<file path="config.mk">
export PLATFORM = ihp-sg13g2
export DESIGN_NAME = iter_exec_unit_flat
export DESIGN_NICKNAME = d
export VERILOG_FILES = /design/src/rtl/iter_exec_pkg.sv /design/src/rtl/iter_exec_unit_if.sv /design/src/rtl/iter_shift_step.sv /design/src/rtl/iter_exec_unit.sv /design/src/flat_wrapper.sv
export SDC_FILE = /design/constraint.sdc
export NUM_CORES = 1
export LEC_CHECK = 0
export ABC_AREA = 1
export BUFFER_PORTS_ARGS = -buffer_cell sg13g2_buf_1
export CORE_MARGIN = 22
export CORE_UTILIZATION = 40
export CTS_BUF_LIST = sg13g2_buf_4
export CTS_CLUSTER_SIZE = 8
export DETAILED_ROUTE_END_ITERATION = 10
export GPL_ROUTABILITY_DRIVEN = 0
export PLACE_DENSITY = 0.55
export SYNTH_ARGS = -nofsm -noshare
export SYNTH_HDL_FRONTEND = slang
export SYNTH_SLANG_ARGS = --single-unit
</file>
<file path="constraint.sdc">
create_clock -name CLK -period 3.9 [get_ports CLK]
set_input_delay 0.195 -clock CLK [delete_from_list [all_inputs] [get_ports CLK]]
set_output_delay 0.195 -clock CLK [all_outputs]
set_load 0.05 [all_outputs]
</file>
<file path="src/rtl/iter_exec_pkg.sv">
// Shared constants for the iterative execute unit: function-select codes,
// FSM state encoding and the datapath width.
package iter_exec_pkg;

   localparam int XLEN = 32;

   localparam logic [2:0] FS_MUL   = 3'b000;
   localparam logic [2:0] FS_MULHU = 3'b001;
   localparam logic [2:0] FS_SLL   = 3'b010;
   localparam logic [2:0] FS_SRL   = 3'b011;
   localparam logic [2:0] FS_SRA   = 3'b100;
   localparam logic [2:0] FS_ROR   = 3'b101;

   typedef enum logic [1:0] {
      ST_IDLE = 2'd0,
      ST_RUN  = 2'd1,
      ST_FIN  = 2'd2
   } state_t;

   function automatic logic fs_is_mul(input logic [2:0] fs);
      return (fs == FS_MUL) || (fs == FS_MULHU);
   endfunction

   function automatic logic fs_is_legal(input logic [2:0] fs);
      return fs <= FS_ROR;
   endfunction

endpackage

</file>
<file path="src/rtl/iter_exec_unit_if.sv">
// Operand/handshake/result bundle between control unit, operand muxes,
// write-back mux and the iterative execute unit.
interface iter_exec_unit_if;
   import iter_exec_pkg::*;

   logic            START;
   logic [2:0]      FS;
   logic [XLEN-1:0] BUS_A;
   logic [XLEN-1:0] BUS_B;
   logic            BUSY;
   logic            DONE;
   logic [XLEN-1:0] F;
   logic            V;
   logic            C;
   logic            N;
   logic            Z;
   logic            ILLEGAL;

   modport master (
      output START, FS, BUS_A, BUS_B,
      input  BUSY, DONE, F, V, C, N, Z, ILLEGAL
   );

   modport slave (
      input  START, FS, BUS_A, BUS_B,
      output BUSY, DONE, F, V, C, N, Z, ILLEGAL
   );

endinterface

</file>
<file path="src/rtl/iter_shift_step.sv">
// One-bit shift/rotate of a 32-bit word selected by the function code;
// also returns the bit that falls off the word.
module iter_shift_step
   import iter_exec_pkg::*;
(
   input  logic [2:0]      fs,
   input  logic [XLEN-1:0] value,
   output logic [XLEN-1:0] next,
   output logic            out_bit
);

   always_comb begin
      next    = value;
      out_bit = 1'b0;
      case (fs)
         FS_SLL: begin
            next    = {value[XLEN-2:0], 1'b0};
            out_bit = value[XLEN-1];
         end
         FS_SRL: begin
            next    = {1'b0, value[XLEN-1:1]};
            out_bit = value[0];
         end
         FS_SRA: begin
            next    = {value[XLEN-1], value[XLEN-1:1]};
            out_bit = value[0];
         end
         FS_ROR: begin
            next    = {value[0], value[XLEN-1:1]};
            out_bit = value[0];
         end
         default: begin
            next    = value;
            out_bit = 1'b0;
         end
      endcase
   end

endmodule

</file>
<file path="src/rtl/iter_exec_unit.sv">
// Multi-cycle execute unit: shift-add 32x32 multiply and bit-serial shifts.
// Optional ITER_EXEC_EARLY_TERM_EN ends a multiply once the multiplier is exhausted.
module iter_exec_unit
   import iter_exec_pkg::*;
#(
   parameter int CNT_W = 6
) (
   input  logic           CLK,
   input  logic           RESET,
   iter_exec_unit_if.slave bus
);

   state_t            state;
   state_t            state_nx;
   logic [2:0]        fs_r;
   logic [2*XLEN-1:0] acc;
   logic [2*XLEN-1:0] mcand;
   logic [XLEN-1:0]   mplier;
   logic [XLEN-1:0]   sh_val;
   logic [CNT_W-1:0]  cnt;

   logic [2*XLEN-1:0] acc_nx;
   logic [2*XLEN-1:0] mcand_nx;
   logic [XLEN-1:0]   mplier_nx;
   logic [XLEN-1:0]   sh_nx;
   logic              sh_out;
   logic              cnt_last;
   logic              mul_last;
   logic              mul_skip;
   logic              run_last;

   logic              load_res;
   logic [XLEN-1:0]   res_f;
   logic              res_c;
   logic              res_v;
   logic              res_ill;

   logic [XLEN-1:0]   f_r;
   logic              v_r;
   logic              c_r;
   logic              n_r;
   logic              z_r;
   logic              ill_r;

   iter_shift_step u_step (
      .fs      (fs_r),
      .value   (sh_val),
      .next    (sh_nx),
      .out_bit (sh_out)
   );

   assign acc_nx    = mplier[0] ? acc + mcand : acc;
   assign mcand_nx  = mcand << 1;
   assign mplier_nx = mplier >> 1;
   assign cnt_last  = (cnt == CNT_W'(1));

`ifdef ITER_EXEC_EARLY_TERM_EN
   // Once no multiplier bits remain, further iterations cannot change acc.
   assign mul_last = cnt_last || (mplier_nx == '0);
   assign mul_skip = (bus.BUS_B == '0);
`else
   assign mul_last = cnt_last;
   assign mul_skip = 1'b0;
`endif

   assign run_last = fs_is_mul(fs_r) ? mul_last : cnt_last;

   always_comb begin
      state_nx = state;
      load_res = 1'b0;
      res_f    = '0;
      res_c    = 1'b0;
      res_v    = 1'b0;
      res_ill  = 1'b0;
      case (state)
         ST_IDLE: begin
            if (bus.START) begin
               if (!fs_is_legal(bus.FS)) begin
                  state_nx = ST_FIN;
                  load_res = 1'b1;
                  res_ill  = 1'b1;
               end else if (fs_is_mul(bus.FS)) begin
                  if (mul_skip) begin
                     state_nx = ST_FIN;
                     load_res = 1'b1;
                  end else begin
                     state_nx = ST_RUN;
                  end
               end else if (bus.BUS_B[4:0] == 5'd0) begin
                  state_nx = ST_FIN;
                  load_res = 1'b1;
                  res_f    = bus.BUS_A;
               end else begin
                  state_nx = ST_RUN;
               end
            end
         end
         ST_RUN: begin
            if (run_last) begin
               state_nx = ST_FIN;
               load_res = 1'b1;
               if (fs_r == FS_MUL) begin
                  res_f = acc_nx[XLEN-1:0];
                  res_c = |acc_nx[2*XLEN-1:XLEN];
                  res_v = |acc_nx[2*XLEN-1:XLEN];
               end else if (fs_r == FS_MULHU) begin
                  res_f = acc_nx[2*XLEN-1:XLEN];
               end else begin
                  res_f = sh_nx;
                  res_c = sh_out;
               end
            end
         end
         ST_FIN:  state_nx = ST_IDLE;
         default: state_nx = ST_IDLE;
      endcase
   end

   always_ff @(posedge CLK) begin
      if (RESET) begin
         state  <= ST_IDLE;
         fs_r   <= '0;
         acc    <= '0;
         mcand  <= '0;
         mplier <= '0;
         sh_val <= '0;
         cnt    <= '0;
         f_r    <= '0;
         v_r    <= 1'b0;
         c_r    <= 1'b0;
         n_r    <= 1'b0;
         z_r    <= 1'b0;
         ill_r  <= 1'b0;
      end else begin
         state <= state_nx;
         if (state == ST_IDLE && bus.START) begin
            fs_r   <= bus.FS;
            acc    <= '0;
            mcand  <= {{XLEN{1'b0}}, bus.BUS_A};
            mplier <= bus.BUS_B;
            sh_val <= bus.BUS_A;
            cnt    <= fs_is_mul(bus.FS) ? CNT_W'(XLEN) : CNT_W'(bus.BUS_B[4:0]);
         end else if (state == ST_RUN) begin
            acc    <= acc_nx;
            mcand  <= mcand_nx;
            mplier <= mplier_nx;
            sh_val <= sh_nx;
            cnt    <= cnt - CNT_W'(1);
         end
         // Result is loaded on the edge entering FIN so it is valid with DONE.
         if (load_res) begin
            f_r   <= res_f;
            v_r   <= res_v;
            c_r   <= res_c;
            n_r   <= res_f[XLEN-1];
            z_r   <= (res_f == '0);
            ill_r <= res_ill;
         end
      end
   end

   assign bus.BUSY    = (state == ST_RUN);
   assign bus.DONE    = (state == ST_FIN);
   assign bus.F       = f_r;
   assign bus.V       = v_r;
   assign bus.C       = c_r;
   assign bus.N       = n_r;
   assign bus.Z       = z_r;
   assign bus.ILLEGAL = ill_r;

endmodule
</file>
<file path="src/flat_wrapper.sv">
// flat-port wrapper written by rule: the top's interface ports become plain ports
module iter_exec_unit_flat import iter_exec_pkg::*;
#(
   parameter int CNT_W = 6
)
  (CLK, RESET, bus_START, bus_FS, bus_BUS_A, bus_BUS_B, bus_BUSY, bus_DONE, bus_F, bus_V, bus_C, bus_N, bus_Z, bus_ILLEGAL);
  iter_exec_unit_if bus_i ();
  input  logic CLK;
  input  logic RESET;
  input wire logic [$bits(bus_i.START)-1:0] bus_START;
  input wire logic [$bits(bus_i.FS)-1:0] bus_FS;
  input wire logic [$bits(bus_i.BUS_A)-1:0] bus_BUS_A;
  input wire logic [$bits(bus_i.BUS_B)-1:0] bus_BUS_B;
  output wire logic [$bits(bus_i.BUSY)-1:0] bus_BUSY;
  output wire logic [$bits(bus_i.DONE)-1:0] bus_DONE;
  output wire logic [$bits(bus_i.F)-1:0] bus_F;
  output wire logic [$bits(bus_i.V)-1:0] bus_V;
  output wire logic [$bits(bus_i.C)-1:0] bus_C;
  output wire logic [$bits(bus_i.N)-1:0] bus_N;
  output wire logic [$bits(bus_i.Z)-1:0] bus_Z;
  output wire logic [$bits(bus_i.ILLEGAL)-1:0] bus_ILLEGAL;
  assign bus_i.START = bus_START;
  assign bus_i.FS = bus_FS;
  assign bus_i.BUS_A = bus_BUS_A;
  assign bus_i.BUS_B = bus_BUS_B;
  assign bus_BUSY = bus_i.BUSY;
  assign bus_DONE = bus_i.DONE;
  assign bus_F = bus_i.F;
  assign bus_V = bus_i.V;
  assign bus_C = bus_i.C;
  assign bus_N = bus_i.N;
  assign bus_Z = bus_i.Z;
  assign bus_ILLEGAL = bus_i.ILLEGAL;
  iter_exec_unit #(.CNT_W(CNT_W)) u_core (.CLK(CLK), .RESET(RESET), .bus(bus_i));
endmodule
</file>
Word level (Yosys, flattened, before mapping)
Cells that the tools add are included.

Register bits after elaboration: 240. Input bits: 70. Output and inout port bits: 39. Word-level logic and storage cells: 82.

$add $sub $neg: 2. Magnitude comparators: 1. Equal/unequal tests: 11. Mux-type cells: 42. Reduce and logical (&&, ||, !) cells: 12.

Operator list (count): $mux W32 (13); $pmux W32 S4 (1); $add A64 B64 Y64 (1); $mux W64 (1); $pmux W32 S2 (1); $logic_not A32 Y1 (1); $reduce_or A32 Y1 (1); $mux W6 (3); $mux W1 (15); $mux W2 (5); $eq A3 B1 Y1 const B (2); $eq A3 B2 Y1 const B (2); $eq A3 B3 Y1 const B (2); $eq A6 B1 Y1 const B (1); $logic_not A3 Y1 (2); $sub A6 B1 Y6 const B (1); $logic_not A5 Y1 (1); $pmux W1 S2 (2); $pmux W2 S2 (1); $le A3 B3 Y1 const B (1); $reduce_or A3 Y1 (1); $eq A2 B1 Y1 const B (1); $eq A2 B2 Y1 const B (1); $logic_not A2 Y1 (1); other kinds (7) (7).

Depth between registers and ports, before layout
Depth after elaboration: 7. Mapped depth: 47. Depth with buffers taken out: 46.

Cells and area by module
Synthesis repeated with hierarchy kept, for this count alone.

Cell total of the unflattened synthesis: 2315. Area total of the unflattened synthesis: 29370.0 sq um.

Modules (own cells, without submodules): iter_exec_unit (instances 1, cells each 2167, area each 28154.3 sq um, sequential area each 11708.3 sq um); iter_shift_step (instances 1, cells each 148, area each 1215.6 sq um, sequential area each 0.0 sq um).

Worst setup path after synthesis
Ideal clock, no wire load.

Path type: flip-flop to flip-flop. Start: register u_core.acc[1]. End: register u_core.z_r, in the netlist u_core.bus.Z. Library setup time: 121 ps. Arrival: 2769 ps. Data required time: 3779 ps. Path slack: 1010 ps. Stages on the path, launching flop included: 46. Path buffers: 1. Period minus slack after synthesis: 2890 ps. Cells stage by stage: dfrbpq_1 buf_16 xor2_1 nand2_2 nand2_2 nand3_1 nand2_2 nand3_1 nand2_2 nand3_1 nand2_2 nand3_1 nand2_2 nand2_2 nand2_2 nand2_2 nand2_2 nand2_2 [... 10 more ...] nand2_2 nand3_1 nand2_2 nand2_2 nand2_2 nand2_2 nand2_1 xnor2_1 nand2_2 nand3_1 nand2_2 nand2_2 nand2_2 nor2_1 nand2_2 nor3_2 nand2_2 a21oi_2.

Cells in the longest elaborated chain, start to end: 7.

Ends and longest elaborated chain: start: declaration (RTL line iter_exec_unit.sv:16) `logic [2*XLEN-1:0] acc;`; start signal: assignment (RTL line iter_exec_unit.sv:144) `acc <= acc_nx;`; $add A64 B64 Y64 (RTL line iter_exec_unit.sv:52) `assign acc_nx = mplier[0] ? acc + mcand : acc;`; $mux W64 * (RTL line iter_exec_unit.sv:52); $mux W32 (RTL line iter_exec_unit.sv:106) `end else if (fs_r == FS_MULHU) begin`; $mux W32 * (RTL line iter_exec_unit.sv:102) `if (fs_r == FS_MUL) begin`; $mux W32 * (RTL line iter_exec_unit.sv:99) `if (run_last) begin`; $pmux W32 S2 * (RTL line iter_exec_unit.sv:75) `case (state)`; $logic_not A32 Y1 * (RTL line iter_exec_unit.sv:156) `z_r <= (res_f == '0);`; end signal: assignment (RTL line iter_exec_unit.sv:156); end: declaration (RTL line iter_exec_unit.sv:42) `logic z_r;`.

Every way passes the cells marked *; elsewhere a longest branch is shown, timed or not. A chain may end at the register's enable or synchronous reset.

Worst setup path after layout
Start: register u_core.acc[0]. End: register u_core.z_r, in the netlist u_core.bus.Z.

Same word-level chain as after synthesis.

==> results.txt <==
Max_cap viols - 0
Worst-skew pair later-pin latency - 440 ps
Final Critical Period - 3549 ps
Netlist cell types - 37
Row count - 71
Slew @ Worst Pin - 389.3 ps
Req. time, crit path - 4190 ps
Number of global-route vias before repair - 16.29k
CP startpoint kind - flip-flop
Clock Path Buffers - 3
Arrival @ worst endpoint - 3840 ps
Leak pwr - 2502 nW
Total CTS buffers - 56
Max-fanout violation count - 0
Leading area contributor after synthesis - dfrbpq_1
GRT overflow - 0
Tap cells - 0
Fin crit share - 91.00%
PwrDens - 170.2 mW/mm²
Final Hold Fails - 0
Final nets - 2859
Most common cell on crit path - nand2_2
Clock Skew - 34.46 ps
ANT cells - 0
Chip width - 314.5 µm
Worst setup EP type - flip-flop
Mapped Cells - 2311
CP max FO - 3
Final non-filler cell total - 2819
Initial Utilization - 40.35%
Ranking of synthesized cells by area - dfrbpq_1 (40%), nand2_1 (10%), a21oi_1 (9.7%)
Area grow syn2layout - 14.68%
FMAX - 0.2818 GHz
TritonCTS Sinks - 239
Worst Slack Setup Final - 351.2 ps
H-tree Lvls - 3
Slowest cell on the critical path - dfrbpq_1
Total power - 5.710 mW
Pin count of the biggest net entering global routing - 9
Routed Antenna Nets - 0
Final wirelength - 71970 µm
Reg clk slew, reported paths - 50 ps
Iter 0 DRT Violations - 827
Synth Flop Type - dfrbpq_1
Setup_tns - 0 ps
Die ar. - 0.09890 mm²
Syn_area_per_cell - 12.66 µm²
First-pass GRT wire length - 109400 µm
Multi-input gate area - 0.01495 mm²
DR vias/cell - 5.804
HPWL after detailed placement - 58360 µm
Outcome - finished, final reports clean
RSZ-0062 raised after global routing - false
DR DRC count - 0
Slowest stage delay, CP - 220 ps
Routed WL per cell - 25.53 µm
Yosys synthesis warning count - 1
DRT Pass-1 Iters - 5
DP Cell Count - 2690
DR vias - 16.36k
Core Area - 0.07253 mm²
Post-Syn Area - 0.02926 mm²
Initial antenna violation count - 0
Die extent in y - 314.5 µm
GR Util All Layers - 9.459%
Crit path kind - reg -> reg
Cell Area, Placed - 0.03183 mm²
Reg area - 0.01171 mm²
Endpoints failing setup - 0
Root buffer cell - buf_4
VDD IR max - 2710 µV
Post-Place Setup Slack - 162.0 ps
PortBufs - 108
Hold Path Class - in -> reg
Fill count - 4651
Top cell type's share of synthesized area - 40.01%
Max transition margin - 84.47%
CTS tree - built
Seq/Total Area, Yosys - 40.01%
Fin. max-slew vios - 0
Ports - 109
Flops & latches, synth - 239
Synth top cells by count - nand2_1 (410), a21oi_1 (313), nor2_1 (270)
Cell with the most instances after synthesis - nand2_1
Fraction of layout cells with a size suffix above 1 - 6.882%
Fin area - 0.03356 mm²
[kinds of logic after synthesis]
kind of cell	synth area share (%)
buf+inv	9.028
other cells	0.02480
flops	40.01
compound gates	20.54
xor+xnor	2.282
simple gates	28.11
[cells in the final DEF (no fill, tap or decap), types with 2 or more instances in the layout]
cell and n:
nand2_1 407, a21oi_1 309, inv_1 288, buf_1 276, nor2_1 267, tiehi 239, dfrbpq_1 236, o21ai_1 134
nand2_2 99, a22oi_1 86, nand3_1 86, nor2b_1 68, a221oi_1 60, buf_4 57, nand2b_1 43, xnor2_1 41
dlygate4sd3_1 40, inv_2 13, a21oi_2 10, and2_1 9, nor4_1 8, nand4_1 8, nor2_2 7, nor3_1 5
xor2_1 5, a21o_1 5, dfrbpq_2 3, nor2b_2 2, nand3b_1 2
[state kept, by name (all words and copies together), names as in the netlist]
register	cells
u_core.acc	64
u_core.bus.C	1
u_core.bus.F	32
u_core.bus.ILLEGAL	1
u_core.bus.V	1
u_core.bus.Z	1
u_core.cnt	6
u_core.fs_r	3
u_core.mcand	64
u_core.mplier	32
u_core.sh_val	32
u_core.state	2
[worst max-delay path: cells and delay by family (launching register included)]
family / cells / cell delay (ps)
simple gates: 40 / 2870
compound gates: 2 / 200
xor+xnor: 1 / 110
flops: 1 / 220
[timing repair]
item,4_1_cts,5_1_grt
setup endpoints to repair,0,1
endpoints found under the hold margin,34,8
gates resized for setup,0,14
hold buffers,32,8
setup buffers,0,1
[worst paths after layout]
path / from / to / slack, ps / cells past startpoint
worst max-delay path: u_core.acc[0] / u_core.bus.Z / 350 / 43
worst min-delay path: bus_BUS_B[0] / u_core.cnt[0] / 60 / 3
worst max register to register: u_core.acc[0] / u_core.bus.Z / 350 / 43
worst min register to register: u_core.bus.F[15] / u_core.bus.F[15] / 310 / 2
[area by class of cell]
class                      count  area share, %
inverter                     271          4.417
timing repair buffer         316          7.915
multi-input combinational   1666          44.56
sequential                   239          34.90
clock buffer                  57          2.465
tie                          239          5.169
clock inverter                31         0.5677
[routing by layer]
| layer | global-route usage, % | vias up | routed length [µm] |
|---|---|---|---|
| Metal2 | 22.74 | 7437 | 36160 |
| Metal1 | - | 8514 | - |
| Metal3 | 15.70 | 404 | 32810 |
| Metal4 | 0.08672 | 6 | 2978 |
| Metal5 | 0.006935 | - | 27 |
[power breakdown]
group	switching (mW)	internal, mW
clock network	0.683	0.566
registers	0.0834	3.49
logic	0.608	0.280
total	1.37	4.33
[metrics by stage]
step / utilization [%] / hold slack, ps
after floorplan: - / 284.0
after global routing: 46.27 / 0.07416
after detailed placement: 43.88 / 296.5
after CTS: 46.01 / 2.243
final: 46.27 / 64.05
after global placement: 43.88 / 293.1
Power figures use the tool's default switching activity.
